**config.mk**
```make
export PLATFORM = ihp-sg13g2
export DESIGN_NAME = half_stream_serialize_flat
export DESIGN_NICKNAME = d
export VERILOG_FILES = /design/src/rtl/half_stream_serialize_pkg.sv /design/src/rtl/half_stream_serialize_if.sv /design/src/rtl/half_stream_serialize_ftz.sv /design/src/rtl/half_stream_serialize.sv /design/src/flat_wrapper.sv
export SDC_FILE = /design/constraint.sdc
export NUM_CORES = 1
export LEC_CHECK = 0
export BUFFER_PORTS_ARGS = -buffer_cell sg13g2_buf_1
export CAP_MARGIN = 15
export CORE_AREA = 18 18 237 240
export DETAILED_ROUTE_END_ITERATION = 10
export DIE_AREA = 0 0 255 258
export MAX_ROUTING_LAYER = Metal4
export PLACE_DENSITY = 0.87
export SLEW_MARGIN = 40
export SYNTH_ARGS = -nofsm -noshare
export SYNTH_HDL_FRONTEND = slang
export SYNTH_SLANG_ARGS = --single-unit
```
**constraint.sdc**
```tcl
create_clock -name clk -period 3.2 [get_ports clk]
set_input_delay 0.64 -clock clk [delete_from_list [all_inputs] [get_ports clk]]
set_output_delay 0.64 -clock clk [all_outputs]
set_load 0.02 [all_outputs]
```
**src/rtl/half_stream_serialize_pkg.sv**
```systemverilog
// Shared fp16 types, field widths and the serializer FSM encoding.
// Imported by half_stream_serialize and, when HALF_STREAM_FTZ_EN is defined, by half_ftz.
package half_stream_pkg;

  localparam int HALF_EXP_W = 5;
  localparam int HALF_MAN_W = 10;

  typedef logic [15:0] half_t;

  typedef enum logic {
    IDLE   = 1'b0,
    STREAM = 1'b1
  } state_t;

  function automatic logic is_subnormal(input half_t h);
    return (h[HALF_MAN_W +: HALF_EXP_W] == '0) && (h[HALF_MAN_W-1:0] != '0);
  endfunction

endpackage

```
**src/rtl/half_stream_serialize_if.sv**
```systemverilog
// Vector-in / element-out bus of the serializer.
// The slave modport is the serializer's view; the master modport is the producer/consumer side.
interface half_stream_if #(
  parameter int BITS   = 16,
  parameter int LENGTH = 10
);
  localparam int IW = $clog2(LENGTH) + 1;

  logic                   in_valid;
  logic                   in_ready;
  logic [LENGTH*BITS-1:0] vec;
  logic                   out_valid;
  logic [BITS-1:0]        out_data;
  logic                   out_last;
  logic [IW-1:0]          out_index;

  modport master (
    output in_valid, vec,
    input  in_ready, out_valid, out_data, out_last, out_index
  );

  modport slave (
    input  in_valid, vec,
    output in_ready, out_valid, out_data, out_last, out_index
  );
endinterface

```
**src/rtl/half_stream_serialize_ftz.sv**
```systemverilog
// Combinational subnormal flush-to-zero on one fp16 word (sign kept).
// Only compiled when HALF_STREAM_FTZ_EN is defined, which is also the only build that instantiates it.
`ifdef HALF_STREAM_FTZ_EN
module half_ftz
  import half_stream_pkg::*;
(
  input  half_t din,
  output half_t dout
);
  assign dout = is_subnormal(din) ? {din[15], 15'b0} : din;
endmodule
`endif

```
**src/rtl/half_stream_serialize.sv**
```systemverilog
// Double-buffered vector-to-element serializer feeding the fp16 streaming accumulator.
// Optional HALF_STREAM_FTZ_EN flushes subnormal out_data words to signed zero (BITS==16 only).
//
// state  | meaning
// IDLE   | nothing streaming, outputs held at zero, ready for a vector
// STREAM | one element of the active vector presented per cycle
module half_stream_serialize
  import half_stream_pkg::*;
#(
  parameter int BITS   = 16,
  parameter int LENGTH = 10
) (
  input  logic           clk,
  input  logic           rstn,
  half_stream_if.slave   bus
);
  localparam int IW = $clog2(LENGTH) + 1;
  localparam logic [IW-1:0] LAST_IDX = IW'(LENGTH - 1);

  state_t                 state;
  logic [LENGTH*BITS-1:0] active;
  logic [LENGTH*BITS-1:0] pending;
  logic                   pend_valid;
  logic [IW-1:0]          idx;
  logic [BITS-1:0]        data_q;
  logic                   valid_q;
  logic                   last_q;
  logic                   xfer;
  logic [IW-1:0]          idx_nxt;

  function automatic logic [BITS-1:0] elem(input logic [LENGTH*BITS-1:0] v,
                                           input logic [IW-1:0] i);
    return v[int'(i)*BITS +: BITS];
  endfunction

  assign xfer    = bus.in_valid && !pend_valid;
  assign idx_nxt = idx + IW'(1);

  // idx always names the element currently on the outputs; out_last is precomputed for it.
  always_ff @(posedge clk or negedge rstn) begin
    if (!rstn) begin
      state      <= IDLE;
      active     <= '0;
      pending    <= '0;
      pend_valid <= 1'b0;
      idx        <= '0;
      data_q     <= '0;
      valid_q    <= 1'b0;
      last_q     <= 1'b0;
    end else begin
      case (state)
        IDLE: begin
          if (xfer) begin
            active  <= bus.vec;
            idx     <= '0;
            data_q  <= elem(bus.vec, IW'(0));
            valid_q <= 1'b1;
            last_q  <= (LAST_IDX == IW'(0));
            state   <= STREAM;
          end
        end
        STREAM: begin
          if (idx == LAST_IDX) begin
            if (pend_valid) begin
              active     <= pending;
              pend_valid <= 1'b0;
              idx        <= '0;
              data_q     <= elem(pending, IW'(0));
              last_q     <= (LAST_IDX == IW'(0));
            end else if (xfer) begin
              // Bypass: a vector arriving on the last beat goes straight to active.
              active <= bus.vec;
              idx    <= '0;
              data_q <= elem(bus.vec, IW'(0));
              last_q <= (LAST_IDX == IW'(0));
            end else begin
              state   <= IDLE;
              idx     <= '0;
              data_q  <= '0;
              valid_q <= 1'b0;
              last_q  <= 1'b0;
            end
          end else begin
            idx    <= idx_nxt;
            data_q <= elem(active, idx_nxt);
            last_q <= (idx_nxt == LAST_IDX);
            if (xfer) begin
              pending    <= bus.vec;
              pend_valid <= 1'b1;
            end
          end
        end
        default: state <= IDLE;
      endcase
    end
  end

  assign bus.in_ready  = ~pend_valid;
  assign bus.out_valid = valid_q;
  assign bus.out_last  = last_q;
  assign bus.out_index = idx;

`ifdef HALF_STREAM_FTZ_EN
  generate
    if (BITS == 16) begin : g_ftz
      half_t ftz_out;
      half_ftz u_ftz (
        .din  (half_t'(data_q)),
        .dout (ftz_out)
      );
      assign bus.out_data = ftz_out;
    end else begin : g_no_ftz
      assign bus.out_data = data_q;
    end
  endgenerate
`else
  assign bus.out_data = data_q;
`endif

endmodule

```
**src/flat_wrapper.sv**
```systemverilog
// flat-port wrapper written by rule: the top's interface ports become plain ports
module half_stream_serialize_flat import half_stream_pkg::*;
#(
  parameter int BITS   = 16,
  parameter int LENGTH = 10
)
  (clk, rstn, bus_in_valid, bus_vec, bus_in_ready, bus_out_valid, bus_out_data, bus_out_last, bus_out_index);
  half_stream_if #(.BITS(BITS), .LENGTH(LENGTH)) bus_i ();
  input  logic clk;
  input  logic rstn;
  input wire logic [$bits(bus_i.in_valid)-1:0] bus_in_valid;
  input wire logic [$bits(bus_i.vec)-1:0] bus_vec;
  output wire logic [$bits(bus_i.in_ready)-1:0] bus_in_ready;
  output wire logic [$bits(bus_i.out_valid)-1:0] bus_out_valid;
  output wire logic [$bits(bus_i.out_data)-1:0] bus_out_data;
  output wire logic [$bits(bus_i.out_last)-1:0] bus_out_last;
  output wire logic [$bits(bus_i.out_index)-1:0] bus_out_index;
  assign bus_i.in_valid = bus_in_valid;
  assign bus_i.vec = bus_vec;
  assign bus_in_ready = bus_i.in_ready;
  assign bus_out_valid = bus_i.out_valid;
  assign bus_out_data = bus_i.out_data;
  assign bus_out_last = bus_i.out_last;
  assign bus_out_index = bus_i.out_index;
  half_stream_serialize #(.BITS(BITS), .LENGTH(LENGTH)) u_core (.clk(clk), .rstn(rstn), .bus(bus_i));
endmodule
```
* After elaboration in Yosys (flattened, before gate mapping) *
Cells that the tools add are included.

word-level totals
  flip-flop bits (word level) = 345
  bits in latches = 0
  memory bits (writable) = 0
  ROM bits = 0
  bits of input ports = 163
  output and inout port bits = 24
  word-level logic and storage cells = 50
  memories kept = 0

cells by class
  $add $sub $neg = 1
  $mul = 0
  div/mod/pow operators = 0
  magnitude comparators = 0
  equal/unequal tests = 6
  shift operators = 1
  multiplexer cells = 25
  bitwise operators = 3
  reductions and logical operators = 6

operators with widths
  kind                                                                     count
  160-bit two-way mux                                                      3
  160-bit one-hot mux with 2 select lines                                  1
  160-bit by 10-bit variable part select with 16-bit output                1
  16-bit two-way mux                                                       4
  16-bit one-hot mux with 2 select lines                                   1
  5-bit by 4-bit equality test with 1-bit output, second input constant    2
  1-bit two-way mux                                                        10
  5-bit two-way mux                                                        2
  5-bit one-hot mux with 2 select lines                                    1
  2-bit inequality test, second input constant                             3
  1-bit one-hot mux with 2 select lines                                    3
  5-bit by 1-bit adder with 5-bit output, second input constant            1
  4-bit AND reduction                                                      1
  1-bit inverter                                                           3
  3-bit AND reduction                                                      1
  2-bit by 1-bit inequality test with 1-bit output, second input constant  1
  2-bit AND reduction                                                      1
  2-bit nonzero test                                                       1
  1-bit logical AND                                                        1
  1-bit logical NOT                                                        1

* Logic depth before layout (Yosys ltp) *
Gate-level depths: netlist of run 1.

  word-level depth = 6
  depth in mapped cells = 10

* Least setup slack after synthesis of run 1 *
OpenSTA, ideal clock, no wires.

  kind = input to register
  start = in bus_in_valid
  end = reg u_core.active[115]
  library setup time = 132 ps
  arrival = 1351 ps
  required time = 3068 ps
  path slack = 1717 ps
  stages = 7
  path through = nor2b_1 -> buf_1 -> buf_1 -> buf_1 -> nand2b_1 -> o21ai_1 -> a22oi_1

between the ends
  cells in the longest elaborated chain, start to end = 5

RTL lines
  what                                       RTL line                     text
  from (decl)                                flat_wrapper.sv:11           input wire logic [$bits(bus_i.in_valid)-1:0] bus_in_valid;
  1-bit logical AND *                        half_stream_serialize.sv:36  assign xfer = bus.in_valid && !pend_valid;
  160-bit two-way mux *                      n/a
  160-bit two-way mux (2 in a row)           n/a
  160-bit one-hot mux with 2 select lines *  n/a
  to (signal assigned)                       half_stream_serialize.sv:54  active <= bus.vec;
  to (signal assigned)                       half_stream_serialize.sv:65  active <= pending;
  to (signal assigned)                       half_stream_serialize.sv:72  active <= bus.vec;
  to (decl)                                  half_stream_serialize.sv:21  logic [LENGTH*BITS-1:0] active;

Every way passes the cells marked *; elsewhere a longest branch is shown, timed or not. The select of a mux whose other input is x is not followed.
A chain may end at the register's enable or synchronous reset.

* Worst setup path after layout of run 1 *
  start = reg u_core.idx[1] (netlist: u_core.bus.out_index[1])
  end = reg u_core.active[107]

between the ends
  cells in the longest elaborated chain, start to end = 2

RTL lines
  what                                            RTL line                     text
  from (decl)                                     half_stream_serialize.sv:24  logic [IW-1:0] idx;
  from (signal assigned)                          half_stream_serialize.sv:84  idx <= idx_nxt;
  5-bit by 4-bit equality test with 1-bit output  half_stream_serialize.sv:63  if (idx == LAST_IDX) begin
  2-bit inequality test (no line)                 n/a

No other way between the ends.

==> impl_metrics.yaml, run 1 <==
outcome:
  outcome: "finished, final reports clean"
setup_path:
  worst_setup_path_start_kind: "flop"
  crit_family: "buffers and inverters"
  worstPathMaxFanout: 8
  crit_arrival_ns: 2.47
  critPathCaptureType: "flop"
  crit_slowest_cell: "dfrbpq_1"
  max_stage_delay_ns: 0.24
  crit_buf_inv: 6
  cp_cell_sequence: "nand2b_1 -> nor3_2 -> nand2b_1 -> buf_1 -> buf_1 -> buf_1 -> buf_1 -> buf_1 -> buf_1 -> a22oi_1"
  worstSetupPathType: "flop to flop"
  critPathMostFrequentCell: "buf_1"
  cp.required_ns: 3.38
clocking:
  cts_buffers: 53
  clk_latency_ns: 0.32
  cts_hold_buffers: 0
  clk_pin_slew_ns: 0.03
  root_buffer: "buf_8"
  cts_tree: "built"
  cts_setup_buffers: 0
  cts_resized: 0
  cts.path.max_buffers: 3
  clock-sinks: 345
  cts_max_level: 3
sta:
  rsz0062_at_grt: "false"
  tns_ns: 0
  final_max_slew_viol_count: 0
  timing.slew.headroom_pct: 79.1
  setup_viol_count_final: 0
  drv_fanout: 0
  max_freq_mhz: 436
  fin_skew_ns: 0.00970
  min_period_ns: 2.29
  hold_viol: 0
  fin_crit_sh_pct: 71.6
  worst_pin_slew_ns: 0.524
power:
  cellLeakagePower_nw: 1140
  powerDensity_nw_per_um2: 522
  vdd_drop_max_mv: 28.2
grt:
  grt_max_degree: 9
  grt_pass1_vias: 13300
  antenna_found_initial: 0
  grt_remaining_overflow: 0
  grt.total_usage_pct: 18.0
  grt_pass1_wl_um: 99700
floorplanning:
  core-area_um2: 47900
  die_w_um: 255
  tapCellCount: 0
  start_util_pct: 62.5
  ios: 187
  num_rows: 58
  die_h_um: 258
  dieArea_um2: 65800
routing:
  wl_um: 66100
  wire_per_inst_um: 35.2
  ant_nets: 0
  avgViaCountPerCell: 7.11
  dr.pass1.iters: 5
  num_vias: 13400
  drtIter0Drc: 948
  route.detailed.drc: 0
yosys:
  synth_seq_area_share_pct: 56.5
  synthTopCellsByArea: "dfrbpq_1, mux2_1, a22oi_1"
  ys_warn_count: 1
  synth_area_per_cell_um2: 19.7
  syn_area_um2: 29900
  synth_ff_type: "dfrbpq_1"
  yosys-top-cells-count: "dfrbpq_1, a22oi_1, mux2_1, o21ai_1"
  ys_ff_latch: 345
  synth_top_area_share_pct: 56.5
  synthMostInstantiatedCell: "dfrbpq_1"
  syn-num-nets: 1681
  yosysTopAreaCell: "dfrbpq_1"
  syn-instance-count: 1518
  synth.distinct_cells: 26
layout:
  drive_above_1_share_pct: 3.83
  area_growth_pct: 14.0
  nets: 2038
  insertedDiodeCount: 0
  fin_util_pct: 71.2
placement:
  dp_hpwl_um: 51000
  gp_congestion: 0.670
  numPortBuffers: 186
job:
  cap_violations: 0
worst_hold_path:
  min_path_type: "flop to flop"
## worst paths after layout
check                                             start            endpoint  slack [ns]  depth (start not counted)
min in group asynchronous                          rstn   u_core.active[70]        0.73                          1
worst max-delay path            u_core.bus.out_index[1]  u_core.active[107]        0.91                         10
worst max register to register  u_core.bus.out_index[1]  u_core.active[107]        0.91                         10
max in group asynchronous                          rstn  u_core.pending[34]        1.60                          5
worst min register to register       u_core.active[110]  u_core.active[110]        0.29                          2
worst min-delay path                 u_core.active[110]  u_core.active[110]        0.29                          2
## registers in the layout (all words and copies together) (netlist names)
| register | flops |
|---|---|
| u_core.bus.out_last | 1 |
| u_core.active | 160 |
| u_core.pend_valid | 1 |
| u_core.bus.out_data | 16 |
| u_core.state | 1 |
| u_core.bus.out_valid | 1 |
| u_core.bus.out_index | 5 |
| u_core.pending | 160 |
## tightest hold or removal path, stage by stage, from the launching register on
cell	delay [ns]
dfrbpq_1	0.17
inv_1	0.03
a22oi_1	0.04
## placed cells by master, fill, tap and decap left out, types with 2 or more instances in the layout
master,count
buf_2,8
buf_4,2
dfrbpq_1,345
nor2b_1,5
a21o_1,17
nand3_1,4
nor3_2,2
or4_1,15
nand2b_1,150
buf_1,411
a22oi_1,180
mux4_1,30
or3_1,2
buf_16,49
buf_8,10
inv_1,151
a21oi_1,49
nor2_1,36
xnor2_1,2
o21ai_1,156
mux2_1,163
nand2_1,87
## through the flow
stage               hold slack (ns)  setup WS [ns]  power [mW]  instances  instance area (um^2)
CTS                           0.290          0.958        17.7       1879                 34100
floorplan                     0.263           1.72        12.6       1518                 29900
detailed placement            0.283          0.952        14.0       1820                 31700
global route                  0.303          0.798        18.4       1879                 34100
global placement              0.277           1.04        13.7       1820                 31700
finish                        0.287          0.909        17.8       1879                 34100
## power by group
part / total [mW] / internal [mW] / switching [mW]
Clock: 3.68 / 2.42 / 1.26
Combinational: 4.48 / 2.16 / 2.32
Sequential: 9.63 / 8.78 / 0.851
## final cells by class
class                           instances  area, um^2
Clock inverter                          1        5.44
Clock buffer                           58        2430
Fill cell                            1931       13800
Sequential cell                       345       16900
Inverter                              150         816
Timing Repair Buffer                  422        3110
Multi-Input combinational cell        903       10800
## layer usage
| layer | vias up | part of all wire (%) | GRT usage, % | wire length, um |
|---|---|---|---|---|
| Metal1 | 6326 | - | - | - |
| Metal3 | 635 | 43 | 19.4 | 28600 |
| Metal5 | - | 0 | - | 0 |
| Metal2 | 6397 | 50 | 33.6 | 33400 |
| Metal4 | 0 | 6.3 | 0.601 | 4180 |
## kinds of logic after synthesis
group / synth area share (%)
AOI/OAI and AO/OA: 13.5
buffers and inverters: 7.31
muxes: 13.7
and+or+nand+nor: 8.93
DFF: 56.5
xor gates and xnor gates: 0.0970
(Power assumes the default switching activity.)
==> run 2: changes to the inputs <==
Settings changed: ABC_AREA from default to 1, CORE_AREA 18 18 237 240 to 18 18 265 268, DIE_AREA 0 0 255 258 to 0 0 283 286, PLACE_DENSITY 0.87 to 0.77.
Clock period 3.2 ns to 1.9 ns, I/O delays scaled along.
==> run 2 against run 1 <==
Sequential power rose by 64%. Core utilization fell by 12 points. Via count rose by 17%. Largest power group unchanged. Count of clock-buffer cells in the layout did not move. Total power rose by 69%. Fmax rose by 28%. Sequential cell count did not move. Setup slack got worse by 0.81 ns. Register-to-register slack got worse by 0.81 ns.
==> impl_metrics.yaml, run 2 <==
outcome:
  outcome: "finished, final reports clean"
layout:
  nets: 2665
  final_common_cell: "nand2_1"
  area_growth_pct: 12.0
  fin_util_pct: 59.1
  insertedDiodeCount: 0
  drive_above_1_share_pct: 4.19
  final_cell_mix: "nand2_1, buf_1, o21ai_1"
power:
  vdd_drop_max_mv: 25.9
  cellLeakagePower_nw: 1760
  powerDensity_nw_per_um2: 840
grt:
  grt_remaining_overflow: 0
  grt_max_degree: 9
  grt.total_usage_pct: 15.3
  antenna_found_initial: 0
  grt_pass1_vias: 16000
  grt_pass1_wl_um: 107000
floorplanning:
  core-area_um2: 60600
  tapCellCount: 0
  start_util_pct: 52.7
  ios: 187
  num_rows: 65
  dieArea_um2: 80900
  die_h_um: 286
  die_w_um: 283
yosys:
  synth.distinct_cells: 26
  syn-instance-count: 2111
  synth_area_per_cell_um2: 15.1
  ys_ff_latch: 345
  synth_ff_type: "dfrbpq_1"
  synth_top_area_share_pct: 52.9
  yosys-top-cells-count: "nand2_1, o21ai_1, dfrbpq_1, inv_1, a22oi_1"
  ys_warn_count: 1
  synthTopCellsByArea: "dfrbpq_1, nand2_1, o21ai_1"
  synthMostInstantiatedCell: "nand2_1"
  syn-num-nets: 2274
  syn_area_um2: 32000
  yosysTopAreaCell: "dfrbpq_1"
  synth_seq_area_share_pct: 52.9
routing:
  num_vias: 15700
  avgViaCountPerCell: 6.25
  metal4WireLength_um: 3560
  dr.pass1.iters: 5
  drtIter0Drc: 1108
  wl_um: 69200
  ant_nets: 0
  wire_per_inst_um: 27.6
  route.detailed.drc: 0
  metal2_length_um: 35100
  metal3_length_um: 30600
placement:
  numPortBuffers: 186
  dp_hpwl_um: 54500
  gp_congestion: 0.648
setup_path:
  critPathCaptureType: "flop"
  worstPathMaxFanout: 7
  crit_buf_inv: 2
  crit_arrival_ns: 1.99
  crit_family: "simple AND/OR/NAND/NOR gates"
  max_stage_delay_ns: 0.32
  worstSetupPathType: "flop to flop"
  cp_cell_sequence: "nand3_1 -> nand2_1 -> inv_2 -> nor3_2 -> buf_1 -> nand2_1 -> nand2_1 -> nand2_1 -> nand2_1 -> nand2_1 -> nand2_1"
  critPathMostFrequentCell: "nand2_1"
  crit_start: "u_core.bus.out_index[1]"
  worst_setup_path_start_kind: "flop"
  crit_slowest_cell: "dfrbpq_1"
  r2r-start: "u_core.bus.out_index[1]"
  cp.required_ns: 2.10
clocking:
  root_buffer: "buf_8"
  cts_buffers: 53
  cts.path.max_buffers: 3
  cts_hold_buffers: 0
  cts_max_level: 3
  clk_pin_slew_ns: 0.03
  cts_resized: 0
  clock-sinks: 345
  cts_tree: "built"
  clk_latency_ns: 0.32
  cts_setup_buffers: 0
sta:
  timing.slew.headroom_pct: 84.1
  setup_viol_count_final: 0
  hold_viol: 0
  worst_pin_slew_ns: 0.399
  final_max_slew_viol_count: 0
  max_freq_mhz: 557
  fin_crit_sh_pct: 94.5
  fin_skew_ns: 0.00983
  tns_ns: 0
  rsz0062_at_grt: "false"
  drv_fanout: 0
  min_period_ns: 1.80
worst_hold_path:
  min_path_type: "input pin to flop"
  hp-start: "bus_vec[75]"
job:
  cap_violations: 0
## run 2: cell types whose count changed after synthesis, sizes merged, moves of 33 or more
cell and delta:
nand2 +525, a22oi -33, o21ai +191, inv +171, mux2 -148, nand3 +75
nand2b -148, a21oi -33
## run 2: tightest hold or removal path: stages
cell,delay (ns)
buf_1,0.05
inv_1,0.04
o21ai_1,0.06
## run 2: path summary, 6_finish.rpt
check                                          to  slack (ns)  cells past startpoint
min                            u_core.pending[75]        0.24                      3
max                        u_core.bus.out_data[2]        0.10                     11
max in group asynchronous     u_core.pending[136]        0.62                      5
max reg2reg                u_core.bus.out_data[2]        0.10                     11
min in group asynchronous      u_core.active[158]        0.67                      2
min reg2reg                      u_core.active[3]        0.29                      2
## run 2: cell families after synthesis
logic type      count (synthesis)  synth area share [%]
compound gates                510                  15.3
xor+xnor                        3                 0.136
buf+inv                       471                  12.7
flops                         345                  52.9
mux                            15                 0.852
simple gates                  767                  18.2
## run 2: power breakdown
group / internal [mW] / switching (mW) / total (mW)
clock: 4.07 / 2.14 / 6.21
combinational: 2.83 / 5.23 / 8.06
sequential: 14.6 / 1.19 / 15.8
total: 21.5 / 8.56 / 30.1
## run 2: per-stage QoR
stage / area [um^2] / hold WS (ns) / worst slack (ns) / std cells / power (mW)
4_1_cts: 35800 / 0.218 / 0.171 / 2506 / 30.0
6_report: 35800 / 0.241 / 0.104 / 2506 / 30.1
3_3_place_gp: 33400 / 0.277 / 0.262 / 2446 / 23.3
2_1_floorplan: 32000 / 0.265 / 0.519 / 2111 / 21.3
5_1_grt: 35800 / 0.217 / 0.0183 / 2506 / 31.5
3_5_place_dp: 33400 / 0.278 / 0.174 / 2447 / 23.7
## run 2: layout make-up
cell class	instances	area (um^2)
Multi-Input combinational cell	1295	11000
Fill cell	3215	24800
Sequential cell	345	16900
Inverter	321	1780
Clock buffer	58	2430
Clock inverter	1	5.44
Timing Repair Buffer	486	3680
## run 2: routing by layer
layer	GRT usage [%]	vias up	part of all wire, %
Metal3	17.2	528	44
Metal4	0.511	0	5.1
Metal1	-	7836	-
Metal2	27.7	7304	51
Metal5	-	-	0
==> run 3: changes to the inputs <==
Settings changed: CELL_PAD_IN_SITES_DETAIL_PLACEMENT from default to 1, CELL_PAD_IN_SITES_GLOBAL_PLACEMENT from default to 1, CORE_AREA 18 18 265 268 to 18 18 295 298, DIE_AREA 0 0 283 286 to 0 0 313 316, PLACE_DENSITY 0.77 to default, PLACE_DENSITY_LB_ADDON from default to 0.1.
==> run 3 against run 2 <==
Critical path depth stayed put. Combinational power increased by 4.0%. Clock power increased by 1%. Sequential power about the same. Critical endpoint is now u_core.bus.out_data[12].
==> impl_metrics.yaml, run 3 (same netlist as run 2, synthesis figures left out) <==
outcome:
  outcome: "finished, final reports clean"
clocking:
  cts_tree: "built"
  clock-sinks: 345
  clk_latency_ns: 0.34
  root_buffer: "buf_8"
  cts_buffers: 53
  cts_setup_buffers: 0
  clk_pin_slew_ns: 0.03
  cts_hold_buffers: 0
  cts_max_level: 3
  cts.path.max_buffers: 3
  cts_resized: 0
setup_path:
  cp.required_ns: 2.12
  worst_setup_path_start_kind: "flop"
  r2r_slack_ns: 0.13
  r2r-start: "u_core.bus.out_index[1]"
  cp_cell_sequence: "nand3_1 -> nand2_2 -> buf_1 -> buf_1 -> nand3_1 -> nand3_1 -> nand2_1 -> nand2_1 -> nand2_1 -> nand2_1 -> nand2_1"
  critPathMostFrequentCell: "nand2_1"
  worstSetupPathType: "flop to flop"
  crit_arrival_ns: 1.99
  crit_family: "simple AND/OR/NAND/NOR gates"
  max_stage_delay_ns: 0.30
  reg2reg_to: "u_core.bus.out_data[12]"
  r2r_cells: 11
  crit_slowest_cell: "dfrbpq_1"
  worstPathMaxFanout: 8
  critPathCaptureType: "flop"
  crit_buf_inv: 2
routing:
  wl_um: 77500
  num_vias: 15200
  highest_layer: "Metal4"
  wire_per_inst_um: 30.8
  avgViaCountPerCell: 6.02
  ant_nets: 0
  route.detailed.drc: 0
  metal3_length_um: 35400
  metal2_length_um: 41000
  drtIter0Drc: 688
  dr.pass1.iters: 5
  metal4WireLength_um: 1150
sta:
  final_max_slew_viol_count: 0
  worst_pin_slew_ns: 0.496
  hold_viol: 0
  fin_skew_ns: 0.0150
  min_period_ns: 1.77
  timing.slew.headroom_pct: 80.2
  max_freq_mhz: 566
  fin_crit_sh_pct: 93.1
  rsz0062_at_grt: "false"
  setup_viol_count_final: 0
  drv_fanout: 0
  tns_ns: 0
grt:
  grt_pass1_vias: 16600
  grt.total_usage_pct: 14.0
  grt_pass1_wl_um: 117000
  grt_max_degree: 9
  antenna_found_initial: 0
  grt_remaining_overflow: 0
power:
  power_mw: 30.5
  powerDensity_nw_per_um2: 842
  vdd_drop_max_mv: 14.1
  cellLeakagePower_nw: 2480
placement:
  dp_hpwl_um: 62400
  gp_congestion: 0.641
  numPortBuffers: 186
  postPlaceCellArea_um2: 33800
floorplanning:
  core-area_um2: 76300
  num_rows: 73
  ios: 187
  dieArea_um2: 98900
  tapCellCount: 0
  die_h_um: 316
  die_w_um: 313
  start_util_pct: 41.9
layout:
  final_cell_mix: "nand2_1, buf_1, o21ai_1"
  final_common_cell: "nand2_1"
  design_area_um2: 36200
  nets: 2680
  insertedDiodeCount: 0
  drive_above_1_share_pct: 5.99
  area_growth_pct: 13.3
job:
  cap_violations: 0
worst_hold_path:
  min_path_type: "input pin to flop"
  hold_end: "u_core.pending[28]"
  hp-start: "bus_vec[28]"
  min_path_cells: 3
run 3: cell types whose count changed in the layout (fill, tap and decap cells not counted):
cell,before,now
buf_2,15,43
buf_4,4,9
nand2_1,599,598
buf_1,461,431
buf_8,15,26
buf_16,49,50
nand2_2,13,14
run 3: final cells by class:
cell class | instances | area [um^2]
fillers | 5336 | 40100
flip-flops and latches | 345 | 16900
multi-input cells | 1295 | 11000
repair buffers | 501 | 4100
clock buffers | 58 | 2430
inverters | 321 | 1780
clock inverters | 1 | 5.44
run 3: worst min-delay path, cell delays in order:
cell and delay [ns]:
buf_1 0.05, inv_1 0.04, o21ai_1 0.06
run 3: through the flow:
step / cells / hold WS, ns / setup WS, ns / utilization, %
detailed placement: 2462 / 0.280 / 0.147 / 44.3
CTS: 2521 / 0.189 / 0.136 / 47.5
finish: 2521 / 0.228 / 0.132 / 47.5
floorplan: 2111 / 0.265 / 0.519 / -
global route: 2521 / 0.191 / 0.0361 / 47.5
global placement: 2458 / 0.279 / 0.195 / 44.2
run 3: how the worst max path moves through the flow:
stage,start,cells past startpoint,slack (ns),to
after global placement,u_core.bus.out_index[1],11,0.20,u_core.bus.out_data[13]
after detailed placement,u_core.bus.out_index[1],11,0.15,u_core.bus.out_data[12]
after global routing,u_core.bus.out_index[1],11,0.04,u_core.bus.out_data[13]
after floorplan,u_core.bus.out_index[1],14,0.52,u_core.active[101]
after CTS,u_core.bus.out_index[1],11,0.14,u_core.bus.out_data[13]
final,u_core.bus.out_index[1],11,0.13,u_core.bus.out_data[12]
run 3: where the power goes:
part	internal [mW]	switching, mW
logic	2.97	5.41
clock network	4.07	2.21
registers	14.6	1.22
run 3: metal layers:
metal / up-vias / GRT usage, %
Metal5: - / -
Metal4: 0 / 0.0130
Metal3: 160 / 16.5
Metal2: 7153 / 24.9
Metal1: 7860 / -
